**src/rtl/ring_decoder.sv**
```systemverilog
// One-hot ring-counter decoder: hunts for, acquires and tracks a rotating 4-bit ring sequence.
// Optional revolution counter (rev_count/rev_tick) is built only when RING_DECODER_REV_COUNT_EN is defined.
module ring_decoder #(
  parameter int LOCK_CNT = 3,
  parameter int ERR_W    = 8
) (
  input  logic             clk,
  input  logic             rst,
  input  logic [3:0]       q,
  input  logic             in_valid,
  output logic [1:0]       idx,
  output logic             idx_valid,
  output logic             locked,
  output logic             err,
  output logic [ERR_W-1:0] err_count
`ifdef RING_DECODER_REV_COUNT_EN
  ,
  output logic [7:0]       rev_count,
  output logic             rev_tick
`endif
);

  typedef enum logic [1:0] {HUNT, ACQ, LOCKED} state_t;

  localparam logic [3:0] LOCK_TGT = 4'(LOCK_CNT);

  function automatic logic [ERR_W-1:0] sat_inc(input logic [ERR_W-1:0] v);
    return (&v) ? v : v + ERR_W'(1);
  endfunction

  function automatic logic [1:0] onehot_pos(input logic [3:0] v);
    case (v)
      4'b0010: return 2'd1;
      4'b0100: return 2'd2;
      4'b1000: return 2'd3;
      default: return 2'd0;
    endcase
  endfunction

  state_t           state_q, state_d;
  logic [3:0]       prev_q, prev_d;
  logic [3:0]       cnt_q, cnt_d;
  logic [1:0]       idx_q, idx_d;
  logic             idx_valid_q, idx_valid_d;
  logic             locked_q, locked_d;
  logic             err_q, err_d;
  logic [ERR_W-1:0] err_count_q, err_count_d;
  logic             legal, correct;
  logic [3:0]       cnt_inc;
`ifdef RING_DECODER_REV_COUNT_EN
  logic [7:0]       rev_count_q, rev_count_d;
  logic             rev_tick_q, rev_tick_d;
`endif

  always_comb begin
    legal       = $onehot(q);
    correct     = legal && (q == {prev_q[2:0], prev_q[3]});
    cnt_inc     = cnt_q + 4'd1;
    state_d     = state_q;
    prev_d      = prev_q;
    cnt_d       = cnt_q;
    idx_d       = idx_q;
    idx_valid_d = 1'b0;
    err_d       = 1'b0;
    err_count_d = err_count_q;
`ifdef RING_DECODER_REV_COUNT_EN
    rev_count_d = rev_count_q;
    rev_tick_d  = 1'b0;
`endif
    if (in_valid) begin
      case (state_q)
        HUNT: begin
          if (legal) begin
            prev_d  = q;
            cnt_d   = 4'd0;
            state_d = ACQ;
          end
        end
        ACQ: begin
          if (!legal) begin
            state_d = HUNT;
          end else if (correct) begin
            prev_d = q;
            cnt_d  = cnt_inc;
            // idx is loaded on the locking sample so it is valid as soon as locked rises
            if (cnt_inc == LOCK_TGT) begin
              state_d = LOCKED;
              idx_d   = onehot_pos(q);
            end
          end else begin
            prev_d = q;
            cnt_d  = 4'd0;
          end
        end
        LOCKED: begin
          if (correct) begin
            prev_d      = q;
            idx_d       = onehot_pos(q);
            idx_valid_d = 1'b1;
`ifdef RING_DECODER_REV_COUNT_EN
            if (q == 4'b0001) begin
              rev_count_d = rev_count_q + 8'd1;
              rev_tick_d  = 1'b1;
            end
`endif
          end else begin
            err_d       = 1'b1;
            err_count_d = sat_inc(err_count_q);
            cnt_d       = 4'd0;
            state_d     = HUNT;
          end
        end
        default: state_d = HUNT;
      endcase
    end
    locked_d = (state_d == LOCKED);
  end

  always_ff @(posedge clk) begin
    if (rst) begin
      state_q     <= HUNT;
      prev_q      <= 4'd0;
      cnt_q       <= 4'd0;
      idx_q       <= 2'd0;
      idx_valid_q <= 1'b0;
      locked_q    <= 1'b0;
      err_q       <= 1'b0;
      err_count_q <= '0;
`ifdef RING_DECODER_REV_COUNT_EN
      rev_count_q <= 8'd0;
      rev_tick_q  <= 1'b0;
`endif
    end else begin
      state_q     <= state_d;
      prev_q      <= prev_d;
      cnt_q       <= cnt_d;
      idx_q       <= idx_d;
      idx_valid_q <= idx_valid_d;
      locked_q    <= locked_d;
      err_q       <= err_d;
      err_count_q <= err_count_d;
`ifdef RING_DECODER_REV_COUNT_EN
      rev_count_q <= rev_count_d;
      rev_tick_q  <= rev_tick_d;
`endif
    end
  end

  assign idx       = idx_q;
  assign idx_valid = idx_valid_q;
  assign locked    = locked_q;
  assign err       = err_q;
  assign err_count = err_count_q;
`ifdef RING_DECODER_REV_COUNT_EN
  assign rev_count = rev_count_q;
  assign rev_tick  = rev_tick_q;
`endif

endmodule

```
**config.mk**
```make
export PLATFORM = ihp-sg13g2
export DESIGN_NAME = ring_decoder
export DESIGN_NICKNAME = d
export VERILOG_FILES = /design/src/rtl/ring_decoder.sv
export SDC_FILE = /design/constraint.sdc
export NUM_CORES = 1
export LEC_CHECK = 0
export BUFFER_PORTS_ARGS = -buffer_cell sg13g2_buf_2
export CORE_ASPECT_RATIO = 1.25
export CORE_MARGIN = 22
export CORE_UTILIZATION = 40
export DETAILED_ROUTE_END_ITERATION = 6
export RECOVER_POWER = 50
export SETUP_SLACK_MARGIN = 0.02
export SYNTH_ARGS = -nofsm -noshare
export SYNTH_HDL_FRONTEND = slang
export SYNTH_SLANG_ARGS = --single-unit
```
**constraint.sdc**
```tcl
create_clock -name clk -period 1.1 [get_ports clk]
set_input_delay 0.22 -clock clk [delete_from_list [all_inputs] [get_ports clk]]
set_output_delay 0.22 -clock clk [all_outputs]
set_load 0.1 [all_outputs]
```
### After elaboration in Yosys (flattened, before gate mapping)

Cells that the tools add are included.

* bitwise gates (word level): 4
* reductions and logical operators: 12
* muxes and demuxes: 23
* equality and inequality tests: 16
* $add $sub $neg: 5

Operator list (count)
* two-way mux 4 bit: 6
* two-way mux 2 bit: 10
* inequality test 2 bit (second input constant): 6
* one-hot mux 2 bit (3 select lines): 2
* one-hot mux 4 bit (3 select lines): 1
* adder 8 x 1 -> 8 bit (second input constant): 1
* == test 4 x 2 -> 1 bit (second input constant): 2
* one-hot mux 4 bit (2 select lines): 1
* AND reduction 4 bit: 2
* AND reduction 8 bit: 1
* AND reduction 6 bit: 1
* AND reduction 5 bit: 1
* adder 1 x 1 -> 2 bit: 2
* adder 4 x 1 -> 4 bit (second input constant): 1
* == test 2 bit (second input constant): 2
* == test 4 x 3 -> 1 bit (second input constant): 1
* == test 4 bit: 1
* == test 4 bit (second input constant): 1
* inverter 1 bit: 4
* one-hot mux 2 bit (2 select lines): 1
* nonzero test 2 bit: 2
* adder 2 x 2 -> 3 bit: 1
* == test 3 x 1 -> 1 bit (second input constant): 1
* nonzero test 3 bit: 1
* 7 further kinds: 8

* word-level logic and storage cells: 68
* input bits: 7
* flip-flop bits (word level): 23
* output and inout bits: 13

### Longest topological paths before layout

Gate-level depths: netlist of the first run.

* depth in word-level cells: 9
* depth in mapped cells: 7
* gate-level depth less buffers: 6

### Least setup slack after synthesis of the first run

OpenSTA, ideal clock, no wires.

* kind: register to register
* start: reg err_count_q[1] (netlist: err_count[1])
* end: reg err_count_q[5] (netlist: err_count[5])
* stages on the path, launching flop included: 7
* library setup time: 122 ps
* arrival time: 1347 ps
* path buffers: 0
* data required time: 978 ps
* period minus slack after synthesis: 1469 ps
* path slack: -369 ps
* cells stage by stage: dfrbpq_1 > and4_1 > and3_1 > and3_1 > nor3_1 > nand3_1 > mux2_1

* word-level cells in the longest chain between the ends: 3
* elaborated cells on any way between the ends: 4
* those cells by class: add/sub (1); bitwise (1); reduce/logical (2)

Ends and longest elaborated chain
* start, declared: RTL line 47 `logic [ERR_W-1:0] err_count_q, err_count_d;`
* start signal, assigned: RTL line 141 `err_count_q <= err_count_d;`
* branches (longest 3 deep; another with adder 8 x 1 -> 8 bit)

Parallel ways; which one is timed is not known.
A chain may end at the register's enable or synchronous reset.

### Worst setup path after layout of the first run

* start: reg prev_q[1]
* end: reg cnt_q[1]

* word-level cells in the longest chain between the ends: 5
* elaborated cells on any way between the ends: 7
* those cells by class: eq/ne (2); mux (3); reduce/logical (2)

Ends and longest elaborated chain
* start, declared: RTL line 41 `logic [3:0] prev_q, prev_d;`
* start signal, assigned: RTL line 135 `prev_q <= prev_d;`
* == test 4 bit *: RTL line 57 `correct = legal && (q == {prev_q[2:0], prev_q[3]});`
* logical AND 1 bit *: RTL line 57
* two-way mux 4 bit: RTL line 82 `end else if (correct) begin`
* two-way mux 4 bit: RTL line 80 `if (!legal) begin`
* one-hot mux 4 bit (3 select lines): RTL line 71 `case (state_q)`
* end signal, assigned: RTL line 136 `cnt_q <= cnt_d;`
* end, declared: RTL line 42 `logic [3:0] cnt_q, cnt_d;`

Mark *: on every way between the ends. The rest lies on a longest branch, timed or not. The select of a mux whose other input is x is not followed.

==> impl_metrics.ini, run 1 <==
[power]
power.internal_mw = 1.37
power_mw = 1.64
ir_worst_vdd_v = 0.00429
power.clock.fraction = 0.240
comb_power_share = 0.063
p_seq_frac = 0.697
p_leak_nw = 161
switching_share = 0.160
pwr_density_cell_nw_per_um2 = 517
switchingPower_uw = 262

[timing]
drv_fanout = 0
setup-violations-final = 19
slew_headroom = 0.832
maxSlewViolCount = 0
post-route-period-util = 1.09
min_period_ns = 1.20
worst_slack_ns = -0.100
fmax_ghz = 0.833
finalClockSkew_ns = 0.0116
hold_violations = 0
rsz0062_at_grt = yes
holdWs_ns = 0.194
tightest_slew_ns = 0.420

[routing]
first_iter_violations = 76
wl_per_cell_um = 18.9
dr.pass1.iters = 4
via_per_inst = 5.09
vias = 1207
drc = 0
routed_wirelength_um = 4480
ant_nets = 0

[synthesis]
yosys_warnings = 1
synth.avg_cell_area_um2 = 16.9
synth_top_area_frac = 0.493
syn-instance-count = 135
synth_top_cell_by_area = dfrbpq_1
synth-seq-cells = 23
yosysMostFrequentCell = dfrbpq_1
ys_top_cells_by_count = dfrbpq_1 (23), nand2_1 (13), a21oi_1 (9), nor2_1 (9)
synthFlopType = dfrbpq_1
synth.area.top_cells = dfrbpq_1 (49%), mux2_1 (4.8%), xnor2_1 (4.4%)
netlist-cell-type-count = 28
ys_seq_area_frac = 0.493
synthesis.area_um2 = 2290

[run]
drv_cap = 0

[floorplan]
die_h_um = 129
core_area_um2 = 5590
std_cell_rows = 22
tap_cells = 0
die_w_um = 112
start_util = 0.409
io-pin-count = 20
dieArea_um2 = 14300

[worst_setup_path]
cp-start-kind = flop
reg2reg_slack_ns = -0.10
ff2ff_path_depth = 7
reg2reg_from = prev_q[1]
cp.required_ns = 1.18
crit_arrival_ns = 1.28
crit_slowest_cell = dfrbpq_1
r2r-end = cnt_q[1]
worst-setup-path-type = flop to flop
worstPathMaxFanout = 7
cp_cell_sequence = xnor2_1 > nand4_1 > buf_2 > a21oi_2 > or2_2 > and3_1 > a21o_1
cp-end-kind = flop
cpPeakStageDelay_ns = 0.20

[hold_path]
min_path_type = primary input to flop
hold_path_depth = 2
holdPathEnd = err_count[0]
worstHoldStart = rst

[placed_design]
dp_hpwl_um = 3440
routabilityCongestion = 0.470
port_buffers = 19

[global_routing]
globalRoutemetal4Util = 0.00208
grt_max_degree = 9
use_metal2 = 0.142
grt.busiest_layer = Metal2
antenna_found_initial = 0
grt_pass1_wl_um = 7110
grt_pass1_vias = 1194
gr-usage-metal3 = 0.0548
overflow = 0
grtUsageTotal = 0.0463

[final_layout]
num-fill-cells = 331
drive_gt1_frac = 0.186
final_nets = 243
num_antenna_cells = 0
synthToLayoutAreaGrowth_pct = 38.3

[clocking]
htreeDepth = 2
cts_buffers = 5
cts_sinks = 23
clk_latency_ns = 0.20
cts_buffer_depth = 2
cts_tree = built
clk_pin_slew_ns = 0.05
ctsRootBufferMaster = buf_4
ctsHoldBuffers = 0

[run_status]
status = finished, violations left
failed_checks = setup timing
-- flip-flops by register name (all words and copies together), names as in the netlist --
name and flops:
err_count 8, err 1, state_q 2, cnt_q 4, locked 1, idx 2, idx_valid 1, prev_q 4
-- cell type report --
class                           instances  area [um^2]  area share
Tie cell                               23          167      0.0528
Clock buffer                            7         87.1      0.0276
Timing Repair Buffer                   75          577       0.183
Clock inverter                          1         5.44     0.00172
Multi-Input combinational cell        100         1140       0.362
Inverter                                8         43.5      0.0138
Sequential cell                        23         1140       0.360
-- metrics by stage --
step                setup TNS (ns)  cell area (um^2)  setup WS, ns  utilization  instances
floorplan                   -0.977              2460        -0.174            -        157
global placement             -2.73              2930        -0.179        0.524        218
detailed placement           -3.54              2930        -0.205        0.524        218
CTS                          -1.28              3120        -0.111        0.558        233
global route                 -3.32              3160        -0.210        0.566        237
finish                       -1.12              3160        -0.100        0.566        237
-- what timing repair did --
action                     in CTS  in global routing
gates resized for setup         7                  5
pin swaps                       8                  7
setup endpoints to repair      19                 22
setup buffers                   8                  4
-- placed cells by master, fill, tap and decap left out, types with 5 or more instances in the layout --
master    synthesis  layout
buf_1             2      59
dfrbpq_1         23      17
mux2_1            6       6
dfrbpq_2          0       6
buf_2             0      18
tiehi             1      23
nor2_1            9       7
nand2_1          13      12
buf_4             0       5
a21oi_1           9       7
inv_1             8       9
and2_1            8       8
nand3_1           7       7
xnor2_1           7       7
-- critical path: cells and delay by family, from the launching register on --
kind,cells,cell delay (ns)
and+or+nand+nor,3,0.42
AOI/OAI and AO/OA,2,0.23
DFF,1,0.20
buffers and inverters,1,0.12
xor gates and xnor gates,1,0.11
-- per-layer routing --
layer,up-vias,wire [um]
Metal4,0,158
Metal3,29,1530
Metal2,517,2790
Metal5,-,0
Metal1,661,-
-- worst max-delay path by stage --
stage	start	end	slack (ns)
3_3_place_gp	q[0]	cnt_q[1]	-0.18
4_1_cts	prev_q[2]	cnt_q[1]	-0.11
3_5_place_dp	q[3]	cnt_q[3]	-0.21
2_1_floorplan	err_count[0]	err_count[5]	-0.17
5_1_grt	prev_q[2]	cnt_q[1]	-0.21
6_report	prev_q[1]	cnt_q[1]	-0.10
-- power groups by stage --
stage	clock network [mW]	logic, mW	registers (mW)
2_1_floorplan	0	0.0520	1.15
3_3_place_gp	0	0.0926	1.16
3_5_place_dp	0	0.0951	1.16
4_1_cts	0.408	0.0982	1.14
5_1_grt	0.436	0.114	1.14
6_report	0.392	0.103	1.14
-- cell families (layout without fill, tap and decap cells) --
group	Yosys count	count (layout)	share of synthesized area
AND/OR/NAND/NOR	65	65	0.267
flip-flops	23	23	0.493
AO/OA/AOI/OAI	18	18	0.0810
buffers and inverters	11	91	0.0357
XOR/XNOR	10	10	0.0635
multiplexers	7	7	0.0563
other	1	23	0.00317
No activity file was read; power rests on OpenSTA's default activity.
==> run 2: changes to the inputs <==
--- a/config.mk
+++ b/config.mk
@@ -10,6 +10,7 @@
 export CORE_MARGIN = 22
 export CORE_UTILIZATION = 40
 export DETAILED_ROUTE_END_ITERATION = 6
+export PLACE_DENSITY = 0.73
 export RECOVER_POWER = 50
 export SETUP_SLACK_MARGIN = 0.02
 export SYNTH_ARGS = -nofsm -noshare
==> run 2 against run 1 <==
The run still ends with setup timing unresolved. Sequential power barely moved. Flip-flop and latch count did not move. Clock power down 5%. Hold slack lost 0.0014 ns. Count of clock-buffer cells in the layout did not move. Combinational power barely moved. Utilization shrank 0.32 points. Highest routed layer unchanged.
==> impl_metrics.ini, run 2 (synthesized netlist as in run 1, its figures left out) <==
[final_layout]
num-fill-cells = 325
largest_reg_flops = 8
final_nets = 233
final_cell_mix = buf_1 (50), tiehi (23), dfrbpq_1 (18)
mostFrequentLayoutCell = buf_1
finalInstanceArea_um2 = 3140
synthToLayoutAreaGrowth_pct = 37.5
drive_gt1_frac = 0.207
num_antenna_cells = 0
final_util = 0.562

[timing]
drv_fanout = 0
slew_headroom = 0.830
min_period_ns = 1.18
hold_violations = 0
tightest_slew_ns = 0.426
fmax_ghz = 0.850
post-route-period-util = 1.07
finalClockSkew_ns = 0.00604
worst_slack_ns = -0.0765
setup-violations-final = 18
maxSlewViolCount = 0
holdWs_ns = 0.192
rsz0062_at_grt = yes

[clocking]
ctsHoldBuffers = 0
cts_sinks = 23
clk_pin_slew_ns = 0.05
clk_latency_ns = 0.19
cts_buffer_depth = 2
htreeDepth = 2
cts_buffers = 5
ctsRootBufferMaster = buf_4
cts_tree = built

[hold_path]
min_path_type = primary input to flop

[run]
drv_cap = 0

[routing]
vias = 1181
routed_wirelength_um = 4300
metal2_length_um = 2720
wl_metal4_um = 262
ant_nets = 0
wl_metal3_um = 1320
wl_per_cell_um = 18.9
dr.pass1.iters = 4
drc = 0
first_iter_violations = 83
via_per_inst = 5.20

[worst_setup_path]
cp-start-kind = flop
crit_slowest_cell = dfrbpq_2
crit_arrival_ns = 1.25
worst-setup-path-type = flop to flop
cp.required_ns = 1.18
cp_cell_sequence = xnor2_1 > nand4_1 > buf_2 > o21ai_1 > nand2_2 > mux2_1 > and2_1
critPathBufInv = 1
worstPathMaxFanout = 4
cp-end-kind = flop
path_delay_family = simple AND/OR/NAND/NOR gates
cpPeakStageDelay_ns = 0.20

[power]
p_leak_nw = 164
pwr_density_cell_nw_per_um2 = 514
ir_worst_vdd_v = 0.00405

[floorplan]
io-pin-count = 20
tap_cells = 0
std_cell_rows = 22
core_area_um2 = 5590
start_util = 0.409
die_w_um = 112
dieArea_um2 = 14300
die_h_um = 129

[global_routing]
grtUsageTotal = 0.0441
overflow = 0
grt_pass1_wl_um = 6950
grt_max_degree = 9
antenna_found_initial = 0
grt_pass1_vias = 1163

[placed_design]
dp_hpwl_um = 3390
place_area_um2 = 2870
port_buffers = 19
routabilityCongestion = 0.453

[run_status]
failed_checks = setup timing
status = finished, violations left
-- run 2: cell count changes in the layout (fill, tap and decap cells not counted), moves of 2 or more --
cell	change
a21oi_1	-2
a21oi_2	+2
buf_1	-9
buf_2	-3
buf_8	+2
nand2_1	-2
nand2_2	+2
nor3_1	-2
nor3_2	+2
-- run 2: path summary, 6_finish.rpt --
| path | startpoint | end | slack, ns | cells past startpoint |
|---|---|---|---|---|
| max | prev_q[3] | prev_q[2] | -0.08 | 7 |
| min | rst | err_count[0] | 0.19 | 2 |
| max reg2reg | prev_q[3] | prev_q[2] | -0.08 | 7 |
| min reg2reg | idx[0] | idx[0] | 0.31 | 2 |
-- run 2: stage by stage --
| stage | total power [mW] | setup TNS [ns] | setup WS, ns | std cells |
|---|---|---|---|---|
| floorplan | 1.21 | -0.977 | -0.174 | 157 |
| global placement | 1.24 | -2.84 | -0.182 | 210 |
| detailed placement | 1.25 | -3.92 | -0.246 | 210 |
| CTS | 1.62 | -0.503 | -0.0437 | 226 |
| global route | 1.67 | -1.97 | -0.128 | 227 |
| finish | 1.62 | -0.928 | -0.0765 | 227 |
-- run 2: timing repair --
action / 4_1_cts / 5_1_grt
pin swaps: 18 / 14
setup endpoints to repair: 20 / 22
resized for setup: 9 / 8
setup buffers: 9 / 1
-- run 2: cell type report --
class	count	area (um^2)	share of cell area
clock buffer	7	87.1	0.0277
tie	23	167	0.0531
multi-input combinational	100	1170	0.373
timing repair buffer	65	532	0.169
clock inverter	1	5.44	0.00173
inverter	8	43.5	0.0139
sequential	23	1140	0.361
-- run 2: power breakdown --
group	total [mW]	switching [mW]	internal, mW
Clock	0.374	0.183	0.191
Sequential	1.14	0.00315	1.14
Combinational	0.102	0.0575	0.0440
-- run 2: layer usage --
metal   global-route usage  up-vias  part of all wire
Metal1                   -      648                 -
Metal2               0.132      489              0.63
Metal3              0.0520       44              0.31
Metal4             0.00451        0             0.061
Metal5                   0        -                 0
==> run 3: changes to the inputs <==
--- a/config.mk
+++ b/config.mk
@@ -6,8 +6,7 @@
 export NUM_CORES = 1
 export LEC_CHECK = 0
 export BUFFER_PORTS_ARGS = -buffer_cell sg13g2_buf_2
-export CORE_ASPECT_RATIO = 1.25
-export CORE_MARGIN = 22
+export CORE_MARGIN = 20
 export CORE_UTILIZATION = 40
 export DETAILED_ROUTE_END_ITERATION = 6
 export PLACE_DENSITY = 0.73
==> run 3 against run 2 <==
The flow still finishes with violations (setup timing). Clock power up 4%. Flip-flop and latch count unchanged. Design area up 0.81%. First-iteration DRC count unchanged. Global-route usage up 0.22 points. Wire length up 4.5%. Sequential power about the same. Hold slack better by 0.018 ns. Sequential share of layout area down 0.35 points. Critical path depth up 2. Maximum frequency down 2.1%. Critical endpoint is now cnt_q[0]. Largest power group unchanged. Highest routed layer unchanged.
==> impl_metrics.ini, run 3 (synthesized netlist as in run 1, its figures left out) <==
[run_status]
status = finished, violations left
failed_checks = setup timing

[run]
drv_cap = 0

[timing]
worst_slack_ns = -0.102
setup-violations-final = 18
hold_violations = 0
maxSlewViolCount = 0
rsz0062_at_grt = yes
drv_fanout = 0
slew_headroom = 0.831
min_period_ns = 1.20
tightest_slew_ns = 0.423
fmax_ghz = 0.832
post-route-period-util = 1.09
finalClockSkew_ns = 0.00951

[worst_setup_path]
cp_cell_sequence = xnor2_1 > nand4_1 > buf_2 > buf_1 > buf_1 > buf_1 > buf_1 > or4_1 > a21oi_1
reg2reg_slack_ns = -0.10
crit_slowest_cell = dfrbpq_1
cp.required_ns = 1.17
r2r-end = cnt_q[0]
cp-end-kind = flop
cp-start-kind = flop
critPathBufInv = 5
worst-setup-path-type = flop to flop
worstPathMaxFanout = 3
crit_arrival_ns = 1.27
path_delay_family = buffers and inverters
cpPeakStageDelay_ns = 0.19
reg2reg_from = prev_q[2]
ff2ff_path_depth = 9
worst_path_most_repeated_cell = buf_1

[placed_design]
port_buffers = 19
dp_hpwl_um = 3380
routabilityCongestion = 0.477
place_area_um2 = 2940

[final_layout]
synthToLayoutAreaGrowth_pct = 38.6
final_util = 0.585
mostFrequentLayoutCell = buf_1
num-fill-cells = 307
num_antenna_cells = 0
final_nets = 245
largest_reg_flops = 8
final_cell_mix = buf_1 (60), tiehi (23), dfrbpq_1 (19)
drive_gt1_frac = 0.167
finalInstanceArea_um2 = 3170

[clocking]
clk_latency_ns = 0.20
ctsRootBufferMaster = buf_4
cts_tree = built
cts_sinks = 23
clk_pin_slew_ns = 0.05
cts_buffer_depth = 2
ctsHoldBuffers = 0
htreeDepth = 2
cts_buffers = 5

[hold_path]
hold_path_depth = 2
min_path_type = primary input to flop
holdPathEnd = err_count[0]
worstHoldStart = rst

[routing]
routed_wirelength_um = 4500
wl_per_cell_um = 18.8
dr.pass1.iters = 4
first_iter_violations = 83
drc = 0
vias = 1233
ant_nets = 0
via_per_inst = 5.16

[floorplan]
start_util = 0.422
dieArea_um2 = 13400
die_w_um = 116
std_cell_rows = 19
core_area_um2 = 5410
tap_cells = 0
die_h_um = 116
io-pin-count = 20

[global_routing]
grtUsageTotal = 0.0462
grt_max_degree = 9
overflow = 0
grt_pass1_vias = 1173
antenna_found_initial = 0
grt_pass1_wl_um = 6950

[power]
p_leak_nw = 151
ir_worst_vdd_v = 0.00535
pwr_density_cell_nw_per_um2 = 515
==> run 3: cell count changes in the layout (fill, tap and decap cells not counted), sizes merged <==
cell,previous run,this run
buf,72,84
==> run 3: stage by stage <==
| step | power [mW] | TNS (ns) | hold slack, ns | std cells | worst slack (ns) |
|---|---|---|---|---|---|
| after floorplan | 1.21 | -0.977 | 0.299 | 157 | -0.174 |
| after global placement | 1.25 | -2.39 | 0.287 | 220 | -0.154 |
| after detailed placement | 1.25 | -3.29 | 0.291 | 220 | -0.206 |
| after CTS | 1.64 | -0.786 | 0.208 | 236 | -0.0904 |
| after global routing | 1.68 | -2.33 | 0.209 | 239 | -0.159 |
| final | 1.63 | -1.04 | 0.210 | 239 | -0.102 |
==> run 3: worst reg2reg max path, stage delays in order (launching register included) <==
cell      delay, ns
dfrbpq_1       0.19
xnor2_1        0.12
nand4_1        0.13
buf_2          0.11
buf_1          0.07
buf_1          0.07
buf_1          0.06
buf_1          0.06
or4_1          0.18
a21oi_1        0.08
==> run 3: repair_timing <==
action	in CTS	in global routing
pin swaps	10	4
endpoints found under the setup margin	20	22
setup buffers	8	3
resized for setup	6	3
==> run 3: where the power goes <==
part | switching, mW | internal [mW] | total [mW]
clock network | 0.197 | 0.191 | 0.388
registers | 0.00315 | 1.14 | 1.14
logic | 0.0581 | 0.0467 | 0.105
==> run 3: worst max path at each step <==
stage                  from            to  slack, ns  cells after the start
5_1_grt           prev_q[1]      cnt_q[0]      -0.16                      9
6_report          prev_q[2]      cnt_q[0]      -0.10                      9
3_3_place_gp           q[1]      cnt_q[1]      -0.15                      8
2_1_floorplan  err_count[0]  err_count[5]      -0.17                      6
4_1_cts           prev_q[1]      cnt_q[1]      -0.09                      7
3_5_place_dp           q[0]  err_count[2]      -0.21                      8
==> run 3: cell type report <==
| cell class | instances | area [um^2] | area share |
|---|---|---|---|
| sequential | 23 | 1130 | 0.358 |
| multi-input combinational | 100 | 1120 | 0.355 |
| timing repair buffer | 77 | 608 | 0.192 |
| tie | 23 | 167 | 0.0527 |
| clock buffer | 7 | 87.1 | 0.0275 |
| inverter | 8 | 43.5 | 0.0137 |
| clock inverter | 1 | 5.44 | 0.00172 |
==> run 3: per-layer routing <==
layer / up-vias / part of all wire / routed length (um) / global-route usage
Metal1: 673 / - / - / -
Metal2: 536 / 0.61 / 2750 / 0.138
Metal3: 24 / 0.36 / 1610 / 0.0580
Metal4: 0 / 0.028 / 127 / 0
Metal5: - / 0 / 0 / 0
